### config.mk
export PLATFORM = ihp-sg13g2
export DESIGN_NAME = alu_share_arb
export DESIGN_NICKNAME = d
export VERILOG_FILES = /design/src/rtl/alu_ctrl_pkg.sv /design/src/rtl/alu_rr_arb2.sv /design/src/rtl/alu_share_arb.sv
export SDC_FILE = /design/constraint.sdc
export NUM_CORES = 1
export LEC_CHECK = 0
export BUFFER_PORTS_ARGS = -buffer_cell sg13g2_buf_2
export CORE_MARGIN = 22
export CORE_UTILIZATION = 41
export DETAILED_ROUTE_END_ITERATION = 6
export GPL_TIMING_DRIVEN = 0
export PLACE_DENSITY = 0.71
export RECOVER_POWER = 25
export SLEW_MARGIN = 15
export SYNTH_ARGS = -nofsm -noshare
export SYNTH_HDL_FRONTEND = slang
export SYNTH_HIERARCHICAL = 1
export SYNTH_SLANG_ARGS = --single-unit
### constraint.sdc
create_clock -name clk -period 1.55 [get_ports clk]
set_clock_uncertainty 0.1 [all_clocks]
set_input_delay 0.2325 -clock clk [delete_from_list [all_inputs] [get_ports clk]]
set_output_delay 0.2325 -clock clk [all_outputs]
set_load 0.01 [all_outputs]
### src/rtl/alu_ctrl_pkg.sv
// alu_ctrl_pkg: shared state encoding and op codes for the shared-alu arbiter
package alu_ctrl_pkg;
  typedef enum logic [1:0] {IDLE, EXEC, RESP} state_t;
  localparam logic [2:0] OP_ADD = 3'd0;
  localparam logic [2:0] OP_SUB = 3'd1;
  localparam logic [2:0] OP_MUL = 3'd2;
  localparam logic [2:0] OP_SHR = 3'd3;
  localparam logic [2:0] OP_SHL = 3'd4;
  localparam logic [2:0] OP_MAX = 3'd4;
endpackage

### src/rtl/alu_rr_arb2.sv
// alu_rr_arb2: two-way round-robin arbiter, favours the requester not granted last
module alu_rr_arb2 (
  input  logic       clk,
  input  logic       rst,
  input  logic [1:0] req,
  input  logic       acc,
  output logic [1:0] gnt
);
  logic last_q;
  assign gnt[0] = req[0] & (~req[1] | last_q);
  assign gnt[1] = req[1] & (~req[0] | ~last_q);
  // remember the winner only when the grant is actually taken
  always_ff @(posedge clk)
    if (rst) last_q <= 1'b1;
    else if (acc) last_q <= gnt[1];
endmodule

### src/rtl/alu_share_arb.sv
// alu_share_arb: shares one external alu between two requesters with a 3-state handshake
import alu_ctrl_pkg::*;
module alu_share_arb (
  input  logic        clk,
  input  logic        rst,
  input  logic        req0_valid,
  input  logic        req1_valid,
  output logic        req0_ready,
  output logic        req1_ready,
  input  logic [31:0] req0_a,
  input  logic [31:0] req1_a,
  input  logic [31:0] req0_b,
  input  logic [31:0] req1_b,
  input  logic [3:0]  req0_f,
  input  logic [3:0]  req1_f,
  output logic        rsp_valid,
  input  logic        rsp_ready,
  output logic        rsp_id,
  output logic [31:0] rsp_r,
  output logic        rsp_err,
  output logic [31:0] alu_a,
  output logic [31:0] alu_b,
  output logic [3:0]  alu_f,
  input  logic [31:0] alu_r,
  output logic        busy,
  output logic [15:0] op_count
);
  state_t      state_q, state_d;
  logic [1:0]  gnt;
  logic        acc, hs;
  logic [31:0] a_q, b_q, r_q;
  logic [3:0]  f_q;
  logic        id_q, err_q;
  logic [15:0] cnt_q;
  alu_rr_arb2 u_arb (
    .clk(clk),
    .rst(rst),
    .req({req1_valid, req0_valid}),
    .acc(acc),
    .gnt(gnt)
  );
  // accept only from IDLE, held off while in reset so every output reads 0
  always_comb begin
    acc = (state_q == IDLE) & (|gnt) & ~rst;
    hs = (state_q == RESP) & rsp_ready;
    state_d = acc ? EXEC : (state_q == EXEC) ? RESP : hs ? IDLE : state_q;
  end
  // state, operand, result and counter registers
  always_ff @(posedge clk)
    if (rst) begin
      state_q <= IDLE;
      a_q <= '0;
      b_q <= '0;
      f_q <= '0;
      id_q <= 1'b0;
      r_q <= '0;
      err_q <= 1'b0;
      cnt_q <= '0;
    end else begin
      state_q <= state_d;
      if (acc) begin
        a_q <= gnt[1] ? req1_a : req0_a;
        b_q <= gnt[1] ? req1_b : req0_b;
        f_q <= gnt[1] ? req1_f : req0_f;
        id_q <= gnt[1];
      end
      if (state_q == EXEC) begin
        err_q <= f_q[3:1] > OP_MAX;
        r_q <= (f_q[3:1] > OP_MAX) ? '0 : alu_r;
      end
      if (hs && !err_q && cnt_q != 16'hFFFF) cnt_q <= cnt_q + 16'd1;
    end
  assign req0_ready = acc & gnt[0];
  assign req1_ready = acc & gnt[1];
  assign rsp_valid = state_q == RESP;
  assign rsp_id = id_q;
  assign rsp_r = r_q;
  assign rsp_err = err_q;
  assign alu_a = a_q;
  assign alu_b = b_q;
  assign alu_f = f_q;
  assign busy = state_q != IDLE;
  assign op_count = cnt_q;
endmodule

== After elaboration in Yosys (flattened, before gate mapping) ==
Index checks and enable logic that the tools add are counted.

* $add $sub $neg: 1
* Order comparisons: 1
* Equal/unequal tests: 3
* Multiplexer cells: 7
* Bitwise gates (word level): 13
* Reduce and logical (&&, ||, !) cells: 9

{| class="wikitable"
|+ Operator list
! kind !! count
|-
| two-way mux 32 bit || 3
|-
| adder 16 x 1 -> 16 bit, second input constant || 1
|-
| inequality test 16 bit, second input constant || 1
|-
| AND 1 bit || 7
|-
| two-way mux 2 bit || 2
|-
| two-way mux 4 bit || 1
|-
| inverter 1 bit || 4
|-
| nonzero test 2 bit || 2
|-
| OR reduction 2 bit || 2
|-
| > comparator 3 bit, second input constant || 1
|-
| nonzero test 3 bit || 1
|-
| == test 2 x 1 -> 1 bit, second input constant || 1
|-
| == test 2 bit, second input constant || 1
|-
| logical AND 1 bit || 2
|-
| zero test 2 bit || 1
|-
| OR 1 bit || 2
|-
| zero test 1 bit || 1
|-
| two-way mux 1 bit || 1
|}

* Register bits: 121
* Output and inout bits: 122
* Logic and storage cells: 44

== Longest topological paths before layout ==
Gate-level depths: netlist of run 1.

* Depth after elaboration: 7
* Gate-level depth with buffers: 11
* Depth with buffers taken out: 8

== Hierarchy ==
Netlist of run 1, hierarchy kept.

{| class="wikitable"
|+ Modules (own cells, without submodules)
! module !! times used !! cells an instance !! area an instance (um^2)
|-
| alu_share_arb || 1 || 615 || 10,743.7
|-
| alu_rr_arb2 || 1 || 10 || 132.5
|}

== Worst setup path before layout of run 1 ==
No wires, ideal clock.

* Path type: in2reg
* Start point: input req0_valid
* End point: register u_arb.last_q
* Setup time: 119 ps
* Data arrival time: 1,032 ps
* Data required time: 1,331 ps
* Path slack: 298 ps
* Stages: 11
* Buffers on the path: 3
* Cells stage by stage: nand2_2 > and2_1 > buf_2 > nor2_1 > nand2b_1 > buf_2 > buf_1 > nor2_1 > inv_2 > a21oi_2 > nand2_1

* Longest elaborated chain between the ends: 6

{| class="wikitable"
|+ Ends and longest elaborated chain
! item !! RTL line !! text
|-
| start, declared || alu_share_arb.sv:6 || <nowiki>input logic req0_valid,</nowiki>
|-
| inverter 1 bit || alu_rr_arb2.sv:11 || <nowiki>assign gnt[1] = req[1] & (~req[0] | ~last_q);</nowiki>
|-
| OR 1 bit || alu_rr_arb2.sv:11 ||
|-
| AND 1 bit || alu_rr_arb2.sv:11 ||
|-
| via gnt[1] || alu_share_arb.sv:29 || <nowiki>logic [1:0] gnt;</nowiki>
|-
| OR reduction 2 bit || alu_share_arb.sv:44 || <nowiki>acc = (state_q == IDLE) & (|gnt) & ~rst;</nowiki>
|-
| AND 1 bit (2 in a row) || alu_share_arb.sv:44 ||
|-
| via acc || alu_share_arb.sv:30 || <nowiki>logic acc, hs;</nowiki>
|-
| end signal, assigned || alu_rr_arb2.sv:15 || <nowiki>else if (acc) last_q <= gnt[1];</nowiki>
|-
| end, declared || alu_rr_arb2.sv:9 || <nowiki>logic last_q;</nowiki>
|}

The timed path passes the listed nets, and every way through them passes these cells.
A chain may end at the register's enable or synchronous reset.

== Worst setup path in the final report of run 1 ==
* Start point: register u_arb.last_q
* End point: register f_q[1], in the netlist alu_f[1]

* Longest elaborated chain between the ends: 6

{| class="wikitable"
|+ Ends and longest elaborated chain
! item !! RTL line !! text
|-
| inverter 1 bit (*) || alu_rr_arb2.sv:11 ||
|-
| OR 1 bit (*) || alu_rr_arb2.sv:11 ||
|-
| AND 1 bit (*) || alu_rr_arb2.sv:11 ||
|-
| via gnt[1] || alu_share_arb.sv:29 ||
|-
| OR reduction 2 bit || alu_share_arb.sv:44 ||
|-
| AND 1 bit (2 in a row) || alu_share_arb.sv:44 ||
|-
| end signal, assigned || alu_share_arb.sv:64 || <nowiki>f_q <= gnt[1] ? req1_f : req0_f;</nowiki>
|-
| end, declared || alu_share_arb.sv:32 || <nowiki>logic [3:0] f_q;</nowiki>
|}

Mark *: on every way through the listed nets, which the timed path passes. The rest lies on a longest branch.

==> impl_results.md, run 1 <==
- Final worst setup slack: about 74 ps
- Fillcell total: 1336
- Row cnt: 42
- Die Y: 207 um
- Cell Area, Synth: 0.0109 mm^2
- N_diodes: 0
- Drt first pass iters: 4
- RR Endpoint: alu_f[1]
- Total gr overflow: 0
- Sink Count: around 120
- Initial drt markers: 262
- Pre-CTS setup slack: -362 ps
- HP Class: primary input to flip-flop
- Largest cells by area after synthesis: dfrbpq_1, nor2_1, mux2_1
- Yosys warns: 4
- R2r worst-path depth: 9
- Max rail drop VDD: 13.2 mV
- CTS tree: built
- CTS HTree Levels: 5
- R2R Path Start: u_arb/last_q
- Largest net degree at the start of global routing: 17
- Routed WL: about 33 mm
- Die Width: 207 um
- Worst path arrival time: 1620 ps
- Nets: 1342
- Failing checks: fanout limit
- Initial antenna violation count: 0
- Clock Tree Buf Depth: 3
- Area of the multi-input gates: 0.00447 mm^2
- Netlist cell types: 32
- Hold path depth: 4
- Post-synth top area cell: dfrbpq_1
- Worst setup startpoint: u_arb/last_q
- Share of cells above drive strength 1: 27.4%
- Routability-driven placement congestion ratio: ~0.63
- XOR/XNOR Fraction of Synth Area: 0%
- Cell Pwr Density: 617 mW/mm^2
- WP buf/inv: 4
- Mux cell area share after synthesis: 12.0%
- Worst Setup Start Kind: flip-flop
- Fin crit period: approximately 1500 ps
- Largest family of logic cells by synthesized area: simple AND/OR/NAND/NOR gates
- Share of the synthesized area in the top cell type: a little over half
- Clk root buf: buf_8
- Max Fclk: a little under 700 MHz
- Worst path slowest cell: buf_1
- Max-fanout violation count: 1
- Mean Syn Cell Area: roughly 17 um^2
- Num tapcells: 0
- Crit-path cells: nand2_2 -> and2_1 -> buf_8 -> buf_1 -> buf_1 -> buf_1 -> mux2_1 -> nor2_1 -> nor3_1
- Synth-to-Final Area Change: 54.9%
- Final Max Slew Viols: 0
- Setup CP Type: flip-flop to flip-flop
- Post-detail-place hpwl: 25.6 mm
- Wire per inst: 28.2 um
- Critical path fanouts, max: 8
- Non-Filler Instances: 1174
- Count of buffers from port buffering: 294
- Worst path max stage delay: 220 ps
- Simple-gate share of the synthesized area: 23.8%
- CP Capture Type: flip-flop
- Vias/cell: 5.09
- Pin slew with the least headroom to its limit: ~260 ps
- Worst R2R Setup Slack: 70 ps
- CTS buffer count: 49
- Slew HR: 89.8%
- Status: finished with violations
- P_leak: 0.683 uW
- Vias after detailed routing: roughly 6000
- Initial core utilization: about 42%
- Register cell area after layout: about 0.006 mm^2
- Die area: about 0.043 mm^2
- # IOs: 295
- Hold_sp: req0_b[12]
- Post-route ant nets: 0
- Hold EP: alu_b[12]
- Post-synthesis compound-gate area fraction: 5.09%
- Vias in the first global route: 6417
- Clk slew on worst S/H paths: 20 ps
- Main synth FF type: dfrbpq_1
- Mapped Cells: around 630
- First-pass GRT wire length: about 48 mm
- Max-cap violations: 0
- Seq cells post-synth: 121
- Synth top cells by count: nor2_1, dfrbpq_1, nor3_1
- Total GRT Usage: between 10 and 15%
- Worst Path Required: 1690 ps
- Top cell by count, worst path: buf_1
- Skew-Pair Late Insertion Delay: around 370 ps
- Setup-failing EPs final: 0
- Total Negative Setup Slacks: 0 ps
- Crit path depth: 9
- Final Hold Vio Count: 0
- Seq/Total Area, Yosys: 54.5%
- CP delay by family, top: buffers and inverters
- Final routed DRC violation total: 0
- Hold_ws: 53.4 ps
- Core area: 0.0258 mm^2
- Most common cell in the netlist: nor2_1
- # placed instances: 1079
- Tcrit/Tclk final: 95.2%
- Layout Utilization: 65.2%
[registers in the layout, indices dropped and copies added, names as in the netlist]
name	flops
alu_f	4
alu_b	32
rsp_err	1
op_count	16
u_arb/last_q	1
rsp_r	32
rsp_id	1
state_q	2
alu_a	32
[area by class of cell]
class	instances	area share [%]
inverters	11	0.398
repair buffers	375	20.9
flip-flops and latches	121	35.2
tie cells	121	5.21
clock buffers	49	8.92
plain buffers	49	2.63
clock inverters	7	0.226
multi-input cells	441	26.5
[per-layer routing]
layer / global-route usage, % / share of wire (%) / wire, um
Metal3: 16.5 / 46 / 15300
Metal2: 25.2 / 52 / 17300
Metal4: 0.198 / 1.8 / 588
Metal5: 0 / 0 / 0
[worst register-to-register path: cells and delay by family (launching register included)]
kind / cells / stage delay [ps]
flip-flops: 1 / 190
buffers and inverters: 4 / 570
AND/OR/NAND/NOR: 4 / 270
multiplexers: 1 / 220
[power breakdown]
group / internal, uW / switching [uW]
registers: 4620 / 103
clock network: 3070 / 1240
logic: 648 / 719
[cell usage in the layout, fill, tap and decap left out]
master,count
nand2b_1,4
a22oi_1,32
inv_4,1
nor4_1,2
nor3_2,2
buf_8,36
dfrbpq_2,1
nor4_2,1
or3_1,1
a21oi_1,13
and3_1,1
or2_1,1
a221oi_1,2
nand3_1,7
nand2_2,1
a21oi_2,1
nor3_1,78
mux2_1,72
buf_4,8
tiehi,121
inv_2,1
nor2b_1,6
inv_1,16
nor2_1,185
nand2_1,6
buf_16,16
dfrbpq_1,120
and2_1,7
buf_2,251
o21ai_1,5
nand2b_2,1
nand4_1,6
buf_1,126
dlygate4sd3_1,36
nor2_2,1
and4_1,5
nor2b_2,1
[worst max path at each step]
| stage | end | slack, ps |
|---|---|---|
| after global placement | u_arb/last_q | -50 |
| after global routing | alu_f[1] | -3 |
| after CTS | alu_b[18] | 30 |
| after floorplan | u_arb/last_q | 300 |
| final | alu_f[1] | 70 |
| after detailed placement | alu_b[18] | -360 |
[what timing repair did]
item,4_1_cts,5_1_grt
setup endpoints to repair,11,52
hold buffers,36,0
setup buffers,0,4
gates resized for setup,13,12
endpoints found under the hold margin,34,0
[logic make-up after synthesis]
kind of cell | after synthesis
buffers and inverters | 61
multiplexers | 72
AO/OA/AOI/OAI | 53
flip-flops | 121
AND/OR/NAND/NOR | 316
other | 2
[metrics by stage]
| step | power, uW | instance area [um^2] |
|---|---|---|
| 6_report | 10400 | 16900 |
| 5_1_grt | 10700 | 16900 |
| 4_1_cts | 10400 | 16900 |
| 3_5_place_dp | 6050 | 14700 |
| 3_3_place_gp | 5970 | 14400 |
| 2_1_floorplan | 5400 | 11700 |
(Power assumes the default switching activity.)
==> run 2, diff against run 1 <==
- CORE_MARGIN: 22 -> 20
- PLACE_DENSITY: 0.71 -> 0.7
- SYNTH_HIERARCHICAL: 1 -> not set
==> run 2 against run 1 <==
  * The flow still finishes with violations (fanout limit)
  * Sequential share of layout area down 0.21 points
  * Fmax is 0.38% higher
  * Power is 1.4% lower
  * Worst setup slack better by 5.6 ps
  * Area after synthesis is 1.8% higher
  * Wire length shrank 6.6%
  * Critical endpoint is now req1_ready
  * Final cell count decreased by 7.2%
  * Worst hold slack lost 5.9 ps
  * Global-route usage is 0.35 points lower
  * Combinational power fell by 7%
  * Non-clock buffer count decreased by 19
  * Clock power fell by 1%
==> impl_results.md, run 2 <==
- Skew-Pair Late Insertion Delay: ~360 ps
- Clock Power Share: 41.6%
- Setup CP Type: flip-flop to output pin
- CP delay by family, top: buffers and inverters
- Worst Setup Start Kind: flip-flop
- Sink Count: 121
- Drt first pass iters: 4
- Most common cell in the netlist: mux2_1
- Global route hottest layer: Metal2
- Most common cell after layout, fill and taps aside: buf_2
- Fillcell total: 1310
- Nets: 1258
- Seq cells post-synth: 121
- Worst R2R Setup Slack: 90 ps
- Max Fclk: ~680 MHz
- Failing checks: fanout limit
- Setup-failing EPs final: 0
- Initial core utilization: a little over two fifths
- Total Negative Setup Slacks: 0 ps
- Worst Path Required: around 1200 ps
- Worst path max stage delay: 190 ps
- Largest net degree at the start of global routing: 17
- Cell Pwr Density: 604 mW/mm^2
- Metal3 routed WL: 14.1 mm
- Yosys warns: 1
- Fin area: 0.0170 mm^2
- Tcrit/Tclk final: 94.9%
- Max-cap violations: 0
- Initial drt markers: 285
- # placed instances: about 1000
- Final Hold Vio Count: 0
- Fin crit period: 1470 ps
- Post-route ant nets: 0
- Cell Area, Synth: 0.0111 mm^2
- Post-detail-place hpwl: 23.9 mm
- RSZ-0062 raised after global routing: false
- Count of buffers from port buffering: 293
- Pint: about 8400 uW
- Hold_ws: ~47 ps
- Die area: between 0.04 and 0.05 mm^2
- Worst path arrival time: around 1100 ps
- Non-Filler Instances: 1090
- Vias/cell: 5.07
- Worst path slowest cell: dfrbpq_1
- Slew HR: 88.7%
- Vias after detailed routing: 5521
- Share of cells above drive strength 1: 29.2%
- Final routed DRC violation total: 0
- Area of the multi-input gates: 0.00473 mm^2
- Metal3 GRT Util: 16.1%
- Crit-path cells: a21oi_2 -> buf_8 -> buf_2 -> buf_8 -> and2_1 -> buf_2
- CP Capture Type: output pin
- Routability-driven placement congestion ratio: 0.625
- Netlist cell types: 31
- Die Width: 204 um
- Main synth FF type: dfrbpq_1
- Area after DPL: 0.0149 mm^2
- Sw Pwr: 1850 uW
- Metal4 wire len: 435 um
- Synth top cells by count: mux2_1, dfrbpq_1, nor2b_1
- Seq/Total Area, Yosys: between 50% and 60%
- Share of the synthesized area in the top cell type: between 50 and 60%
- Final Max Slew Viols: 0
- Mapped Cells: 551
- Total gr overflow: 0
- Pin slew with the least headroom to its limit: 284 ps
- Total GRT Usage: 9.88%
- P_leak: roughly 0.7 uW
- N_diodes: 0
- CTS HTree Levels: 5
- Max rail drop VDD: ~7.1 mV
- CTS tree: built
- Num tapcells: 0
- Routing usage on Metal2: 24.1%
- Max-fanout violation count: 1
- Critical path fanouts, max: 8
- Most frequent cells in the layout: buf_2, mux2_1, tiehi, dfrbpq_1, buf_1
- Logic gate share of total power: 12.4%
- Die Y: between 200 and 250 um
- Initial antenna violation count: 0
- Sequential share of power: about 46%
- Metal2 wire length: ~16 mm
- Synth-to-Final Area Change: 53.2%
- Clk slew on worst S/H paths: ~20 ps
- Metal4 usage: 0.169%
- Layout Utilization: 65.2%
- Largest cells by area after synthesis: dfrbpq_1, mux2_1, nor2b_1
- WP buf/inv: 4
- Vias in the first global route: 6077
- Clk root buf: buf_8
- Clock Tree Buf Depth: 3
- # IOs: 295
- Post-synth top area cell: dfrbpq_1
- Mean Syn Cell Area: 20.1 um^2
- Routed WL: roughly 31 mm
- Register cell area after layout: 0.00593 mm^2
- Row cnt: 42
- Status: finished with violations
- CTS buffer count: 49
- First-pass GRT wire length: 45.7 mm
- Switching Share: 18.1%
- HP Class: primary input to flip-flop
- Core area: 0.0260 mm^2
- Wire per inst: 28.4 um
==> run 2: cell count changes in the layout (fill, tap and decap cells not counted), sizes merged, moves of 4 or more <==
cell,before,now
and2,7,2
buf,437,421
mux2,72,140
nor2,186,46
nor2b,7,75
nor3,80,15
nor4,3,7
==> run 2: what timing repair did <==
action,4_1_cts,5_1_grt
pin swaps,0,1
endpoints found under the setup margin,12,47
setup buffers,2,1
hold buffers,33,0
endpoints found under the hold margin,33,0
gates resized for setup,17,9
==> run 2: cell families (layout without fill, tap and decap cells) <==
family / after synthesis / count (layout) / synth area share [%]
AO/OA/AOI/OAI: 59 / 59 / 5.43
flip-flops: 121 / 121 / 53.6
AND/OR/NAND/NOR: 175 / 175 / 14.2
buffers and inverters: 55 / 474 / 3.82
other: 1 / 121 / 0.0656
multiplexers: 140 / 140 / 22.9
==> run 2: power by group through the flow <==
stage | sequential, uW | combinational [uW] | clock (uW)
CTS | 4710 | 1300 | 4300
detailed placement | 4740 | 1230 | 0
floorplan | 4780 | 615 | 0
global route | 4730 | 1380 | 4470
global placement | 4730 | 1180 | 0
finish | 4710 | 1270 | 4260
==> run 2: metal layers <==
metal,vias up,part of all wire (%)
Metal4,0,1.4
Metal5,-,0
Metal3,53,46
Metal2,2486,53
Metal1,2982,-
==> run 2: final timing paths <==
| kind | from | to | cells past startpoint |
|---|---|---|---|
| worst max-delay path | u_arb.last_q | req1_ready | 6 |
| worst min register to register | rsp_r[31] | rsp_r[31] | 2 |
| worst max register to register | state_q[0] | alu_b[9] | 8 |
| worst min-delay path | req1_b[7] | alu_b[7] | 3 |
==> run 2: final cells by class <==
class	count	share of cell area [%]
Sequential cell	121	35.0
Multi-Input combinational cell	374	27.9
Timing Repair Buffer	364	20.3
Clock buffer	49	8.87
Tie cell	121	5.18
Buffer	41	2.17
Inverter	13	0.428
Clock inverter	7	0.225
==> run 2: stage by stage <==
step / power [uW] / worst slack [ps]
2_1_floorplan: 5390 / 301
3_3_place_gp: 5910 / -17.3
3_5_place_dp: 5970 / -474
4_1_cts: 10300 / 22.5
5_1_grt: 10600 / 0.963
6_report: 10200 / 79.3
==> run 2: worst register-to-register path: cells and delay by family, from the launching register on <==
| family | cells | stage delay (ps) |
|---|---|---|
| mux | 1 | 170 |
| flops | 1 | 200 |
| buf+inv | 5 | 610 |
| simple gates | 2 | 270 |
==> run 3, diff against run 2 <==
==> constraint.sdc (replaced) <==
create_clock -name clk -period 1.55 [get_ports clk]
set_clock_uncertainty 0.1 [all_clocks]
set_input_delay 0.0775 -clock clk [delete_from_list [all_inputs] [get_ports clk]]
set_output_delay 0.0775 -clock clk [all_outputs]
set_load 0.01 [all_outputs]
==> run 3 against run 2 <==
  * The run still ends with fanout limit unresolved
  * First-iteration DRC count increased by 41%
  * Worst hold slack improved by 64 ps
  * Global-route usage rose by 1.7 points
  * Critical endpoint is now alu_a[11]
  * Clock power barely moved
  * Highest routed layer unchanged
==> impl_results.md, run 3 (synthesis results as in run 2) <==
- Status: finished with violations
- Failing checks: fanout limit
- Fin area: 0.0192 mm^2
- Clock Power Share: 40.6%
- Pint: 8590 uW
- Setup-failing EPs final: 0
- Clk root buf: buf_8
- Hold path depth: 5
- Nets: about 1400
- Most frequent cells in the layout: buf_2, dlygate4sd3_1, mux2_1, tiehi, dfrbpq_1
- Tcrit/Tclk final: 95.1%
- Core area: 0.0260 mm^2
- Layout Utilization: 73.8%
- Area after DPL: about 0.015 mm^2
- HP Class: primary input to flip-flop
- R2R Path Start: state_q[0]
- Max Fclk: around 680 MHz
- Vias in the first global route: between 6000 and 7000
- Worst path max stage delay: between 300 and 400 ps
- Row cnt: 42
- Total GRT Usage: 11.6%
- Most common cell after layout, fill and taps aside: buf_2
- Setup CP Type: primary input to flip-flop
- Worst path slowest cell: dlygate4sd3_1
- Hold EP: state_q[0]
- Hold_sp: rst
- Pin slew with the least headroom to its limit: 279 ps
- Routability-driven placement congestion ratio: 0.625
- P_leak: approximately 0.6 uW
- Clk slew on worst S/H paths: 20 ps
- CTS HTree Levels: 5
- Worst path arrival time: 1610 ps
- Post-route ant nets: 0
- # IOs: around 300
- Wire per inst: between 20 and 30 um
- Critical path fanouts, max: 7
- Sequential share of power: 44.8%
- N_diodes: 0
- RR Endpoint: alu_b[9]
- Die area: 0.0417 mm^2
- Post-detail-place hpwl: 23.9 mm
- Switching Share: 18.4%
- Initial core utilization: between 40% and 50%
- Final routed DRC violation total: 0
- Cell Pwr Density: 549 mW/mm^2
- Total gr overflow: 0
- Crit-path cells: dlygate4sd3_1 -> buf_2 -> inv_1 -> a21oi_1 -> buf_4 -> buf_1 -> mux2_1 -> dlygate4sd3_1 -> mux2_1
- R2r worst-path depth: 8
- Die Y: 204 um
- Max-fanout violation count: 1
- Count of buffers from port buffering: 293
- Synth-to-Final Area Change: 73.3%
- Sink Count: 121
- Die Width: 204 um
- RSZ-0062 raised after global routing: false
- Initial antenna violation count: 0
- Total Negative Setup Slacks: 0 ps
- Num tapcells: 0
- Fin crit period: ~1500 ps
- Logic gate share of total power: 14.6%
- CP delay by family, top: buffers and inverters
- WP buf/inv: 6
- Share of cells above drive strength 1: 25.4%
- Initial drt markers: 402
- Final Max Slew Viols: 0
- CTS tree: built
- Skew-Pair Late Insertion Delay: 360 ps
- Worst Path Required: 1690 ps
- Routed WL: 36.7 mm
- CTS buffer count: 49
- Worst R2R Setup Slack: 80 ps
- Worst Setup Start Kind: primary input
- Max rail drop VDD: around 7.1 mV
- Clock Tree Buf Depth: 3
- Slew HR: 88.9%
- Max-cap violations: 0
- Drt first pass iters: 5
- Vias after detailed routing: 6461
- Sw Pwr: 1940 uW
- Final Hold Vio Count: 0
- First-pass GRT wire length: 53.2 mm
- Vias/cell: 5.26
- CP Capture Type: flip-flop
- Largest net degree at the start of global routing: 17
==> run 3: changes by cell type in the layout (fill, tap and decap cells not counted), sizes merged <==
cell / previous run / this run
dlygate4sd3: 33 / 172
==> run 3: layout make-up <==
type,count,area (um^2)
plain buffers,41,357
repair buffers,503,5680
flip-flops and latches,121,5930
multi-input cells,374,4720
inverters,13,72.6
tie cells,121,878
fillers,1083,6800
clock inverters,7,38.1
clock buffers,49,1500
==> run 3: worst register-to-register path: stages, from the launching register on <==
cell and delay, ps:
dfrbpq_1 200, or2_2 150, nor3_1 120, buf_4 130, buf_4 100, buf_4 130
buf_4 120, buf_4 130, mux2_1 170
==> run 3: what timing repair did <==
action                     in CTS  in global routing
pin swaps                       0                  1
hold endpoints to repair      112                  0
gates resized for setup         7                 10
setup buffers                   2                  1
setup endpoints to repair      11                 51
hold buffers                  172                  0
==> run 3: metal layers <==
metal   routed length (um)  vias up  GRT usage, %
Metal1                   -     3264             -
Metal2               19800     3020          29.8
Metal3               15500      177          17.3
Metal4                1420        0         0.602
Metal5                   0        -             0
==> run 3: worst max path at each step <==
stage                            start     endpoint  slack, ps  cells past startpoint
after floorplan            op_count[4]  op_count[9]        300                      5
after global placement      state_q[1]     alu_b[8]        120                      7
after detailed placement    state_q[1]     alu_b[9]       -370                      9
after CTS                 u_arb.last_q   req1_ready         30                      6
after global routing       op_count[7]  op_count[3]          4                      7
final                       req1_valid    alu_a[11]         80                      9
==> run 3: stage by stage <==
stage               setup slack [ps]  total power (uW)  hold WS, ps  instances
floorplan                        301              5390         91.8        671
global placement                 119              5910          159        964
detailed placement              -375              5970          161        999
CTS                             28.8             10500          112       1228
global route                    3.88             10800          155       1229
finish                          76.6             10500          112       1229
==> run 3: power by group through the flow <==
stage	registers [uW]	clock network, uW	logic, uW
CTS	4710	4300	1520
global placement	4730	0	1180
global route	4730	4470	1640
floorplan	4780	0	615
finish	4710	4270	1540
detailed placement	4740	0	1230
